==> src/rtl/ps2_pkg.sv <==
// Shared PS/2 receive definitions: frame FSM states, scan-code prefixes, data width.
// Used by the receive controller; prefix constants only matter with PS2_CODE_DECODE_EN.
package ps2_pkg;

  typedef enum logic [1:0] {
    ST_IDLE   = 2'd0,
    ST_DATA   = 2'd1,
    ST_PARITY = 2'd2,
    ST_STOP   = 2'd3
  } ps2_state_e;

  localparam logic [7:0] PS2_PREFIX_EXT   = 8'hE0;
  localparam logic [7:0] PS2_PREFIX_BREAK = 8'hF0;
  localparam int         PS2_DATA_BITS    = 8;

  // Odd parity holds when data plus parity bit carry an odd number of ones.
  function automatic logic ps2_parity_ok(input logic [7:0] data, input logic par);
    return ^{data, par};
  endfunction

endpackage

==> src/rtl/ps2_fall_det.sv <==
// Falling-edge detector: registers the line and pulses fall for one cycle on a 1->0 step.
// Zero latency (pulse in the cycle the low level first appears); no backpressure.
module ps2_fall_det (
  input  logic clk,
  input  logic rst,
  input  logic sig,
  output logic fall
);

  logic prev;

  // Idle PS/2 lines sit high, so a reset of 1 avoids a false edge after reset.
  always_ff @(posedge clk) begin
    if (rst) prev <= 1'b1;
    else     prev <= sig;
  end

  assign fall = prev & ~sig;

endmodule

==> src/rtl/ps2_rx_ctrl.sv <==
// PS/2 receive frame controller; byte valid one cycle after the stop-bit fall, single holding register,
// new byte dropped (overrun pulse) while the consumer stalls. PS2_CODE_DECODE_EN folds E0/F0 prefixes into flags.
module ps2_rx_ctrl
  import ps2_pkg::*;
#(
  parameter int TIMEOUT_WIDTH = 16
) (
  input  logic       clk,
  input  logic       rst,
  input  logic       ps2_clk_db,
  input  logic       ps2_data_db,
  output logic [7:0] out_data,
  output logic       out_valid,
  input  logic       out_ready,
  output logic       out_ext,
  output logic       out_break,
  output logic       err_parity,
  output logic       err_frame,
  output logic       overrun
);

  localparam logic [TIMEOUT_WIDTH-1:0] TMO_LAST = {{(TIMEOUT_WIDTH-1){1'b1}}, 1'b0};
  localparam logic [TIMEOUT_WIDTH-1:0] TMO_ONE  = {{(TIMEOUT_WIDTH-1){1'b0}}, 1'b1};

  logic                     fall;
  ps2_state_e               state;
  logic [2:0]               idx;
  logic [7:0]               shreg;
  logic                     par_bit;
  logic [TIMEOUT_WIDTH-1:0] tmo_cnt;
  logic                     tmo_hit;
  logic                     stop_evt;
  logic                     par_ok;
  logic                     deliver;
  logic                     blocked;
  logic                     is_prefix;

  ps2_fall_det u_fall_det (
    .clk  (clk),
    .rst  (rst),
    .sig  (ps2_clk_db),
    .fall (fall)
  );

  // Abort when the counter would step into all-ones with no edge in sight.
  assign tmo_hit  = (state != ST_IDLE) && !fall && (tmo_cnt == TMO_LAST);
  assign stop_evt = fall && (state == ST_STOP);
  assign par_ok   = ps2_parity_ok(shreg, par_bit);
  assign deliver  = stop_evt && par_ok && ps2_data_db;
  assign blocked  = out_valid && !out_ready;

  always_ff @(posedge clk) begin
    if (rst) begin
      state   <= ST_IDLE;
      idx     <= 3'd0;
      shreg   <= 8'd0;
      par_bit <= 1'b0;
      tmo_cnt <= '0;
    end else begin
      if (state == ST_IDLE || fall || tmo_hit) tmo_cnt <= '0;
      else                                     tmo_cnt <= tmo_cnt + TMO_ONE;

      if (tmo_hit) begin
        state <= ST_IDLE;
      end else if (fall) begin
        case (state)
          ST_IDLE: begin
            if (!ps2_data_db) begin
              state <= ST_DATA;
              idx   <= 3'd0;
            end
          end
          ST_DATA: begin
            shreg[idx] <= ps2_data_db;
            idx        <= idx + 3'd1;
            if (idx == 3'(PS2_DATA_BITS - 1)) state <= ST_PARITY;
          end
          ST_PARITY: begin
            par_bit <= ps2_data_db;
            state   <= ST_STOP;
          end
          default: state <= ST_IDLE;
        endcase
      end
    end
  end

`ifdef PS2_CODE_DECODE_EN
  logic ext_pend;
  logic brk_pend;

  assign is_prefix = (shreg == PS2_PREFIX_EXT) || (shreg == PS2_PREFIX_BREAK);

  always_ff @(posedge clk) begin
    if (rst) begin
      ext_pend <= 1'b0;
      brk_pend <= 1'b0;
    end else if ((stop_evt && !deliver) || tmo_hit || (deliver && blocked)) begin
      ext_pend <= 1'b0;
      brk_pend <= 1'b0;
    end else if (deliver) begin
      if (shreg == PS2_PREFIX_EXT)        ext_pend <= 1'b1;
      else if (shreg == PS2_PREFIX_BREAK) brk_pend <= 1'b1;
      else begin
        ext_pend <= 1'b0;
        brk_pend <= 1'b0;
      end
    end
  end

  always_ff @(posedge clk) begin
    if (rst) begin
      out_ext   <= 1'b0;
      out_break <= 1'b0;
    end else if (deliver && !blocked && !is_prefix) begin
      out_ext   <= ext_pend;
      out_break <= brk_pend;
    end
  end
`else
  assign is_prefix = 1'b0;
  assign out_ext   = 1'b0;
  assign out_break = 1'b0;
`endif

  always_ff @(posedge clk) begin
    if (rst) begin
      out_data   <= 8'd0;
      out_valid  <= 1'b0;
      err_parity <= 1'b0;
      err_frame  <= 1'b0;
      overrun    <= 1'b0;
    end else begin
      // Parity failure masks a bad stop bit in the same frame.
      err_parity <= stop_evt && !par_ok;
      err_frame  <= (stop_evt && par_ok && !ps2_data_db) || tmo_hit;
      overrun    <= deliver && blocked;
      if (out_valid && out_ready) out_valid <= 1'b0;
      if (deliver && !blocked && !is_prefix) begin
        out_data  <= shreg;
        out_valid <= 1'b1;
      end
    end
  end

endmodule

==> config.mk <==
export PLATFORM = ihp-sg13g2
export DESIGN_NAME = ps2_rx_ctrl
export DESIGN_NICKNAME = d
export VERILOG_FILES = /design/src/rtl/ps2_pkg.sv /design/src/rtl/ps2_fall_det.sv /design/src/rtl/ps2_rx_ctrl.sv
export SDC_FILE = /design/constraint.sdc
export NUM_CORES = 1
export LEC_CHECK = 0
export BUFFER_PORTS_ARGS = -buffer_cell sg13g2_buf_1
export CAP_MARGIN = 5
export CORE_MARGIN = 35
export CORE_UTILIZATION = 59
export CTS_CLUSTER_SIZE = 6
export DETAILED_ROUTE_END_ITERATION = 8
export GPL_TIMING_DRIVEN = 0
export PLACE_DENSITY = 0.81
export RECOVER_POWER = 50
export SETUP_SLACK_MARGIN = 0.02
export SYNTH_ARGS = -nofsm -noshare
export SYNTH_HDL_FRONTEND = slang
export SYNTH_SLANG_ARGS = --single-unit
export TNS_END_PERCENT = 100
==> constraint.sdc <==
create_clock -name clk -period 1.5 [get_ports clk]
set_input_delay 0.075 -clock clk [delete_from_list [all_inputs] [get_ports clk]]
set_output_delay 0.075 -clock clk [all_outputs]
set_load 0.05 [all_outputs]
==> results.py, run 1 <==
metrics = {
    "detailed_routing": {
        "dr.pass1.iters": 4,
        "via_per_inst": 5.18,
        "wl_um": 5830,
        "drt-initial-drc-count": 61,
        "via_count": 1563,
        "post-route-drc-count": 0,
        "avgRoutedWirePerCell_um": 19.3,
        "ant_nets": 0,
    },
    "worst_hold_path": {
        "min_path_type": "input port to flip-flop",
        "whs_endpoint": "u_fall_det.prev",
        "hp-start": "ps2_clk_db",
        "hold_depth": 2,
    },
    "clocking": {
        "path_clk_slew_ns": 0.05,
        "clock_latency_ns": 0.22,
        "cts_buffer_depth": 2,
        "clockRootBuffer": "buf_4",
        "postCtsSetupRepairBufs": 0,
        "numCtsBuffers": 9,
        "clock-sinks": 43,
        "post_cts_resized": 0,
        "cts_tree": "built",
        "hold_buffers": 1,
        "cts_max_level": 3,
    },
    "synth": {
        "synth_area_sq_um": 4000,
        "syn_area_per_cell_sq_um": 18.0,
        "syn_inst": 222,
        "yosys_most_used_dff": "dfrbpq_1",
        "synth-seq-cells": 43,
        "ys_types": 31,
        "synth_top_area_share": 0.527,
        "yosys_warnings": 1,
        "synth_area_leaders": "dfrbpq_1 53%, mux2_1 7.3%, nor2b_1 5.9%, nor2_1 5.1%, xor2_1 4.7%",
        "synth_top_area_cell": "dfrbpq_1",
        "ys_seq_area_frac": 0.527,
    },
    "die": {
        "die_w_um": 152,
        "die_area_sq_um": 23200,
        "rows": 21,
        "design.portCount": 19,
        "die_y_um": 152,
        "tap-cell-count": 0,
        "core_sq_um": 6520,
        "start_util": 0.614,
    },
    "finish": {
        "syn_to_final_growth_pct": 15.8,
        "num_antenna_cells": 0,
        "final_layout_size_suffix_gt1_frac": 0.0530,
        "layout.nets": 304,
    },
    "setup_path": {
        "required_ns": 1.60,
        "reg2reg_depth": 7,
        "r2r_end": "tmo_cnt[9]",
        "cp-end-kind": "flip-flop",
        "start_kind": "flip-flop",
        "rrSetupSlack_ns": 0.20,
        "path_max_fanout": 8,
        "regToRegStartpoint": "tmo_cnt[8]",
        "critPathArrivalTime_ns": 1.40,
        "crit_type": "flip-flop to flip-flop",
    },
    "timing": {
        "fin_skew_ns": 0.00574,
        "setup_viol": 0,
        "tightest_slew_ns": 0.294,
        "rsz0062_at_grt": "false",
        "postLayoutSetupSlackWorst_ns": 0.200,
        "finalSetupTns_ns": 0,
        "hold_slack_ns": 0.0608,
        "drv_fanout": 0,
        "relSlewSlack": 0.883,
        "min_period_over_period": 0.867,
        "hold_viol": 0,
        "slew_violations": 0,
        "fmax_ghz": 0.769,
        "fin_crit_ns": 1.30,
    },
    "placement": {
        "dp_slack_ns": 0.198,
        "place_congestion": 0.492,
        "hpwl_um": 4660,
        "portBuffers": 15,
    },
    "global_route": {
        "grt_pass1_wl_um": 9670,
        "grt_pass1_vias": 1636,
        "antenna_found_initial": 0,
        "grt_usage": 0.0354,
        "overflow": 0,
        "grt_max_degree": 9,
    },
    "power_and_ir_drop": {
        "vdd_drop_max_mv": 4.03,
        "p_int_mw": 1.81,
        "seqPwrFrac": 0.738,
        "cellLeakagePower_nw": 136,
        "p_switching_uw": 305,
        "combPwrFrac": 0.035,
        "swShare": 0.144,
        "power_frac_clock": 0.227,
        "pwr_density_cell_nw_per_um2": 456,
    },
    "run": {
        "drv_cap": 0,
    },
    "outcome": {
        "status": "completed",
    },
}
-- Yosys cell counts (all sizes together), types with 3 or more instances --
master,instances
dfrbpq,43
nor2,28
nor2b,27
mux2,18
nand2,15
nand3,15
xor2,13
buf,11
xnor2,11
nand4,7
nand2b,6
nor3,5
inv,4
o21ai,4
nor4,3
-- state kept, by name, indices dropped and copies added (netlist names) --
register         cells
tmo_cnt             16
out_data             8
shreg                8
idx                  3
state                2
err_frame            1
err_parity           1
out_valid            1
overrun              1
par_bit              1
u_fall_det.prev      1
-- through the flow --
stage               area [sq um]  power (mW)   util  instances
detailed placement          4470        1.65  0.686        287
global placement            4420        1.65  0.678        280
floorplan                   4310        1.63      -        265
finish                      4630        2.11  0.711        302
global route                4630        2.17  0.711        302
CTS                         4640        2.13  0.713        302
-- layout make-up --
cell class	instances	area, sq um
Buffer	11	103
Inverter	4	21.8
Fill cell	306	1880
Tie cell	45	327
Clock inverter	5	27.2
Sequential cell	43	2110
Timing Repair Buffer	23	176
Clock buffer	9	131
Multi-Input combinational cell	162	1740
-- routing by layer --
| metal | vias to the layer above | global-route usage | routed length (um) |
|---|---|---|---|
| Metal1 | 881 | - | - |
| Metal3 | 15 | 0.0574 | 2630 |
| Metal5 | - | 0 | 0 |
| Metal2 | 667 | 0.0873 | 3110 |
| Metal4 | 0 | 0 | 90 |
-- critical path, cell delays in order (launching register included) --
cell and delay, ns:
dfrbpq_1 0.22, nand4_1 0.17, nor2_1 0.15, nand3_1 0.16, nand2_2 0.13, buf_4 0.12, buf_1 0.16, nor2_1 0.07
-- power groups by stage --
stage	clock network (mW)	registers (mW)	logic [mW]
global placement	0	1.58	0.0668
detailed placement	0	1.58	0.0713
floorplan	0	1.58	0.0553
finish	0.480	1.56	0.0743
global route	0.533	1.56	0.0845
CTS	0.497	1.56	0.0731
-- cells in the final DEF (no fill, tap or decap), drive strengths merged, types with 2 or more instances in the layout --
cell type / netlist / layout
nor2: 28 / 28
tielo: 1 / 2
dfrbpq: 43 / 43
nor3: 5 / 5
xnor2: 11 / 11
a21oi: 2 / 2
nor4: 3 / 3
nand4: 7 / 7
nand3: 15 / 15
mux2: 18 / 18
nand2b: 6 / 6
xor2: 13 / 13
tiehi: 1 / 43
and2: 2 / 2
a22oi: 2 / 2
nand2: 15 / 15
o21ai: 4 / 4
buf: 11 / 42
inv: 4 / 9
nor2b: 27 / 27
-- logic make-up (layout without fill, tap and decap cells) --
logic type	Yosys count	after routing	share of synthesized area
AOI/OAI and AO/OA	9	9	0.0227
xor gates and xnor gates	24	24	0.0871
buffers and inverters	15	52	0.0313
DFF	43	43	0.527
muxes	18	18	0.0826
other	2	45	0.00363
and+or+nand+nor	111	111	0.246
-- worst max path at each step --
stage                     startpoint     endpoint  cells past startpoint
after floorplan             shreg[7]  out_data[0]                      6
after global placement    tmo_cnt[0]  tmo_cnt[14]                      5
after detailed placement  tmo_cnt[4]  tmo_cnt[12]                      7
after CTS                 tmo_cnt[4]   tmo_cnt[9]                      7
after global routing      tmo_cnt[5]  tmo_cnt[10]                      7
final                     tmo_cnt[8]   tmo_cnt[9]                      7
(Power assumes the default switching activity.)
==> run 2, diff against run 1 <==
--- a/config.mk
+++ b/config.mk
@@ -5,6 +5,7 @@
 export SDC_FILE = /design/constraint.sdc
 export NUM_CORES = 1
 export LEC_CHECK = 0
+export ABC_AREA = 1
 export BUFFER_PORTS_ARGS = -buffer_cell sg13g2_buf_1
 export CAP_MARGIN = 5
 export CORE_MARGIN = 35
==> results.py, run 2 <==
metrics = {
    "synth": {
        "ys_seq_area_frac": 0.526,
        "yosys_warnings": 1,
        "synth_top_area_share": 0.526,
        "synth_area_sq_um": 4010,
        "synth_area_leaders": "dfrbpq_1 53%, nand2_1 5.4%, nor3_1 5.4%, inv_1 5.0%, a21oi_1 4.8%",
        "synth_most_common_cell": "dfrbpq_1",
        "synthTopCellsByCount": "43 x dfrbpq_1, 37 x inv_1, 30 x nand2_1",
        "yosys_most_used_dff": "dfrbpq_1",
        "syn_inst": 267,
        "synth_top_area_cell": "dfrbpq_1",
        "ys_types": 31,
        "syn_area_per_cell_sq_um": 15.0,
        "synth-seq-cells": 43,
    },
    "clocking": {
        "cts_buffer_depth": 2,
        "clockRootBuffer": "buf_4",
        "hold_buffers": 0,
        "clock-sinks": 43,
        "cts_max_level": 3,
        "cts_tree": "built",
        "path_clk_slew_ns": 0.04,
        "numCtsBuffers": 9,
        "clock_latency_ns": 0.22,
    },
    "power_and_ir_drop": {
        "vdd_drop_max_mv": 3.93,
        "cellLeakagePower_nw": 133,
        "pwr_density_cell_nw_per_um2": 461,
    },
    "outcome": {
        "status": "completed",
    },
    "detailed_routing": {
        "metal4_length_um": 106,
        "via_count": 1742,
        "avgRoutedWirePerCell_um": 17.2,
        "drt-initial-drc-count": 77,
        "metal2Wirelength_um": 3040,
        "dr.pass1.iters": 4,
        "metal3_length_um": 2830,
        "ant_nets": 0,
        "wl_um": 5980,
        "via_per_inst": 5.02,
        "routed.top_layer": "Metal4",
        "post-route-drc-count": 0,
    },
    "timing": {
        "fin_skew_ns": 0.00553,
        "slew_violations": 0,
        "rsz0062_at_grt": "false",
        "hold_viol": 0,
        "relSlewSlack": 0.878,
        "postLayoutSetupSlackWorst_ns": 0.146,
        "fmax_ghz": 0.738,
        "drv_fanout": 0,
        "setup_viol": 0,
        "min_period_over_period": 0.903,
        "finalSetupTns_ns": 0,
        "tightest_slew_ns": 0.305,
        "fin_crit_ns": 1.35,
    },
    "finish": {
        "reg_top3": "tmo_cnt x16, out_data x8, shreg x8",
        "num_antenna_cells": 0,
        "regMostFlops": "tmo_cnt",
        "syn_to_final_growth_pct": 15.4,
        "layout.nets": 349,
        "final_cell_mix": "43 x dfrbpq_1, 43 x tiehi, 42 x inv_1, 31 x nand2_1, 28 x buf_1",
        "final_area_sq_um": 4620,
        "final_layout_size_suffix_gt1_frac": 0.104,
        "largest_register_ffs": 16,
    },
    "placement": {
        "place_area_sq_um": 4480,
        "place_congestion": 0.498,
        "hpwl_um": 4890,
        "dp_slack_ns": 0.146,
        "portBuffers": 16,
    },
    "die": {
        "rows": 21,
        "die_area_sq_um": 23200,
        "die_w_um": 152,
        "start_util": 0.615,
        "die_y_um": 152,
        "design.portCount": 19,
        "core_sq_um": 6520,
        "tap-cell-count": 0,
    },
    "setup_path": {
        "crit_top_cell": "nor2_1",
        "cp-end-kind": "flip-flop",
        "critPathArrivalTime_ns": 1.45,
        "path_max_fanout": 8,
        "cpPeakStageDelay_ns": 0.23,
        "required_ns": 1.60,
        "cp_top_family": "simple AND/OR/NAND/NOR gates",
        "start_kind": "flip-flop",
        "worstPathCellList": "nor2_1 -> nor2_1 -> inv_1 -> nor2_1 -> nand4_1 -> nand2_2 -> nor2_1 -> inv_2 -> buf_4 -> buf_1 -> a21oi_1",
        "cp_num_cells": 11,
        "reg2reg_depth": 11,
        "crit_type": "flip-flop to flip-flop",
        "critPathBufInv": 4,
        "crit_slowest_cell": "dfrbpq_1",
    },
    "global_route": {
        "overflow": 0,
        "grt_max_degree": 9,
        "grt_pass1_vias": 1777,
        "grt_usage": 0.0364,
        "grt_pass1_wl_um": 9870,
        "antenna_found_initial": 0,
    },
    "worst_hold_path": {
        "min_path_type": "input port to flip-flop",
        "hold_depth": 3,
    },
    "run": {
        "drv_cap": 0,
    },
}
==> run 2: cell types whose count changed in the layout (fill, tap and decap cells not counted), moves of 5 or more <==
cell      change
nand2b_1      -5
o21ai_1       +9
nand2_2      +10
xnor2_1       -7
nor2b_1      -17
inv_1        +33
xor2_1       -12
nand2_1      +17
inv_2         +7
mux2_1       -16
a21oi_1      +19
nor3_1       +20
==> run 2: cell type report <==
type / instances / area, sq um
Sequential cell: 43 / 2110
Fill cell: 323 / 1890
Multi-Input combinational cell: 169 / 1520
Tie cell: 45 / 327
Inverter: 45 / 270
Timing Repair Buffer: 23 / 167
Clock buffer: 9 / 131
Buffer: 8 / 74.4
Clock inverter: 5 / 27.2
==> run 2: timing repair <==
| item | in CTS | in global routing |
|---|---|---|
| setup endpoints to repair | 0 | 3 |
| setup buffers | 0 | 1 |
| resized for setup | 0 | 0 |
==> run 2: worst paths after layout <==
check	end	startpoint	slack, ns
setup / recovery	tmo_cnt[15]	state[1]	0.15
hold / removal	u_fall_det.prev	ps2_clk_db	0.03
setup reg to reg	tmo_cnt[15]	state[1]	0.15
hold reg to reg	tmo_cnt[13]	tmo_cnt[13]	0.29
==> run 2: tightest hold or removal path, delay by kind of cell <==
family | cells | cell delay, ns
buf+inv | 2 | 0.09
simple gates | 1 | 0.04
==> run 2: report_power, final <==
group,internal [mW],total [mW],switching [mW]
logic,0.0209,0.0834,0.0625
registers,1.56,1.56,0.00666
clock network,0.230,0.485,0.255
total,1.81,2.13,0.324
==> run 2: metrics by stage <==
stage | hold WS, ns | std cells | util | total power, mW
floorplan | 0.128 | 310 | - | 1.65
global placement | 0.247 | 326 | 0.681 | 1.66
detailed placement | 0.259 | 332 | 0.688 | 1.67
CTS | 0.0173 | 346 | 0.712 | 2.15
global route | 0.0136 | 347 | 0.710 | 2.20
finish | 0.0269 | 347 | 0.710 | 2.13
==> run 2: logic make-up (layout without fill, tap and decap cells) <==
kind of cell    Yosys count  in the layout  share of synthesized area
compound gates           34             34                     0.0770
xor+xnor                  5              5                     0.0181
buf+inv                  53             90                     0.0901
flops                    43             43                      0.526
other cells               2             45                    0.00362
simple gates            130            130                      0.286
==> run 2: layer usage <==
| metal | up-vias | track usage |
|---|---|---|
| Metal5 | - | 0 |
| Metal4 | 0 | 0 |
| Metal3 | 19 | 0.0649 |
| Metal2 | 730 | 0.0825 |
| Metal1 | 993 | - |
==> run 3, diff against run 2 <==
--- a/config.mk
+++ b/config.mk
@@ -6,14 +6,14 @@
 export NUM_CORES = 1
 export LEC_CHECK = 0
 export ABC_AREA = 1
-export BUFFER_PORTS_ARGS = -buffer_cell sg13g2_buf_1
 export CAP_MARGIN = 5
 export CORE_MARGIN = 35
-export CORE_UTILIZATION = 59
+export CORE_UTILIZATION = 61
 export CTS_CLUSTER_SIZE = 6
 export DETAILED_ROUTE_END_ITERATION = 8
+export DONT_BUFFER_PORTS = 1
 export GPL_TIMING_DRIVEN = 0
-export PLACE_DENSITY = 0.81
+export PLACE_DENSITY = 0.8
 export RECOVER_POWER = 50
 export SETUP_SLACK_MARGIN = 0.02
 export SYNTH_ARGS = -nofsm -noshare
==> results.py, run 3 (same netlist as run 2, synthesis figures left out) <==
metrics = {
    "outcome": {
        "status": "completed",
    },
    "detailed_routing": {
        "wl_um": 5950,
        "drt-initial-drc-count": 82,
        "via_per_inst": 5.05,
        "via_count": 1678,
        "avgRoutedWirePerCell_um": 17.9,
        "post-route-drc-count": 0,
        "ant_nets": 0,
        "dr.pass1.iters": 4,
    },
    "power_and_ir_drop": {
        "combPwrFrac": 0.039,
        "power_frac_clock": 0.226,
        "pwr_density_cell_nw_per_um2": 469,
        "seqPwrFrac": 0.735,
        "vdd_drop_max_mv": 4.65,
        "swShare": 0.150,
        "cellLeakagePower_nw": 116,
        "p_switching_uw": 319,
        "p_int_mw": 1.81,
        "total_power_mw": 2.13,
    },
    "timing": {
        "setup_viol": 0,
        "finalSetupTns_ns": 0,
        "relSlewSlack": 0.872,
        "slew_violations": 0,
        "tightest_slew_ns": 0.320,
        "hold_viol": 0,
        "fmax_ghz": 0.712,
        "drv_fanout": 0,
        "min_period_over_period": 0.936,
        "fin_crit_ns": 1.40,
        "hold_slack_ns": 0.0193,
        "rsz0062_at_grt": "false",
        "fin_skew_ns": 0.00492,
    },
    "die": {
        "die_y_um": 151,
        "core_sq_um": 6100,
        "start_util": 0.657,
        "design.portCount": 19,
        "rows": 20,
        "die_w_um": 151,
        "die_area_sq_um": 22800,
        "tap-cell-count": 0,
    },
    "run": {
        "drv_cap": 0,
    },
    "finish": {
        "reg_top3": "tmo_cnt x16, out_data x8, shreg x8",
        "largest_register_ffs": 16,
        "n_fill_cell": 282,
        "regMostFlops": "tmo_cnt",
        "num_antenna_cells": 0,
        "syn_to_final_growth_pct": 13.2,
        "final_area_sq_um": 4540,
        "stdcell_count": 332,
        "final_cell_mix": "43 x dfrbpq_1, 43 x tiehi, 42 x inv_1, 30 x nand2_1, 25 x nor2_1",
        "layout.nets": 334,
        "final_layout_size_suffix_gt1_frac": 0.111,
    },
    "placement": {
        "place_inst": 316,
        "hpwl_um": 4760,
        "place_area_sq_um": 4360,
        "portBuffers": 0,
        "place_congestion": 0.504,
    },
    "clocking": {
        "postCtsSetupRepairBufs": 0,
        "hold_buffers": 2,
        "path_clk_slew_ns": 0.04,
        "clockRootBuffer": "buf_4",
        "cts_buffer_depth": 2,
        "cts_max_level": 3,
        "numCtsBuffers": 9,
        "cts_tree": "built",
        "post_cts_resized": 0,
        "clock_latency_ns": 0.22,
        "clock-sinks": 43,
    },
    "global_route": {
        "grt_pass1_wl_um": 9630,
        "antenna_found_initial": 0,
        "grt_max_degree": 9,
        "grt_pass1_vias": 1746,
        "grt_usage": 0.0375,
        "overflow": 0,
    },
    "setup_path": {
        "start_kind": "input port",
        "required_ns": 1.60,
        "critPathArrivalTime_ns": 1.50,
        "crit_type": "input port to flip-flop",
        "path_max_fanout": 8,
        "reg2reg_depth": 9,
        "cp-end-kind": "flip-flop",
    },
    "worst_hold_path": {
        "min_path_type": "input port to flip-flop",
        "hold_depth": 3,
    },
}
==> run 3: changes by cell type in the layout (fill, tap and decap cells not counted) <==
cell	before	now
buf_1	28	11
dlygate4sd3_1	0	2
nand2_1	31	30
nand2_2	11	12
==> run 3: layout make-up <==
cell class	count	area, sq um	area share
sequential	43	2110	0.464
multi-input combinational	169	1530	0.336
tie	45	327	0.0720
inverter	45	270	0.0596
clock buffer	9	131	0.0288
timing repair buffer	8	76.2	0.0168
buffer	8	74.4	0.0164
clock inverter	5	27.2	0.00600
==> run 3: power groups by stage <==
stage	Sequential, mW	Combinational, mW	Clock, mW
CTS	1.56	0.0838	0.500
global route	1.56	0.0947	0.537
detailed placement	1.58	0.0788	0
floorplan	1.58	0.0638	0
finish	1.56	0.0838	0.481
global placement	1.58	0.0738	0
==> run 3: critical path, cell delays in order <==
cell and delay [ns]:
dlygate4sd3_1 0.35, inv_2 0.04, nand2_2 0.05, inv_2 0.04
nor2_1 0.06, inv_1 0.06, nor2_1 0.08, nand4_1 0.19
nand2_2 0.09, nor2_1 0.06, inv_2 0.07, buf_4 0.11
buf_1 0.15, a21oi_1 0.07
==> run 3: stage by stage <==
| stage | setup WS (ns) | util |
|---|---|---|
| after floorplan | 0.408 | - |
| after global placement | 0.298 | 0.709 |
| after detailed placement | 0.171 | 0.716 |
| after CTS | 0.122 | 0.747 |
| after global routing | 0.0248 | 0.744 |
| final | 0.0953 | 0.744 |
==> run 3: per-layer routing <==
| layer | track usage | up-vias | routed length (um) |
|---|---|---|---|
| Metal5 | 0 | - | 0 |
| Metal1 | - | 963 | - |
| Metal3 | 0.0698 | 8 | 3060 |
| Metal4 | 0 | 0 | 40 |
| Metal2 | 0.0811 | 707 | 2850 |
==> run 3: final timing paths <==
| kind | start | to | slack, ns |
|---|---|---|---|
| max | ps2_clk_db | tmo_cnt[14] | 0.1 |
| min | rst | state[0] | 0.02 |
| max reg2reg | tmo_cnt[10] | tmo_cnt[14] | 0.13 |
| min reg2reg | tmo_cnt[13] | tmo_cnt[13] | 0.30 |
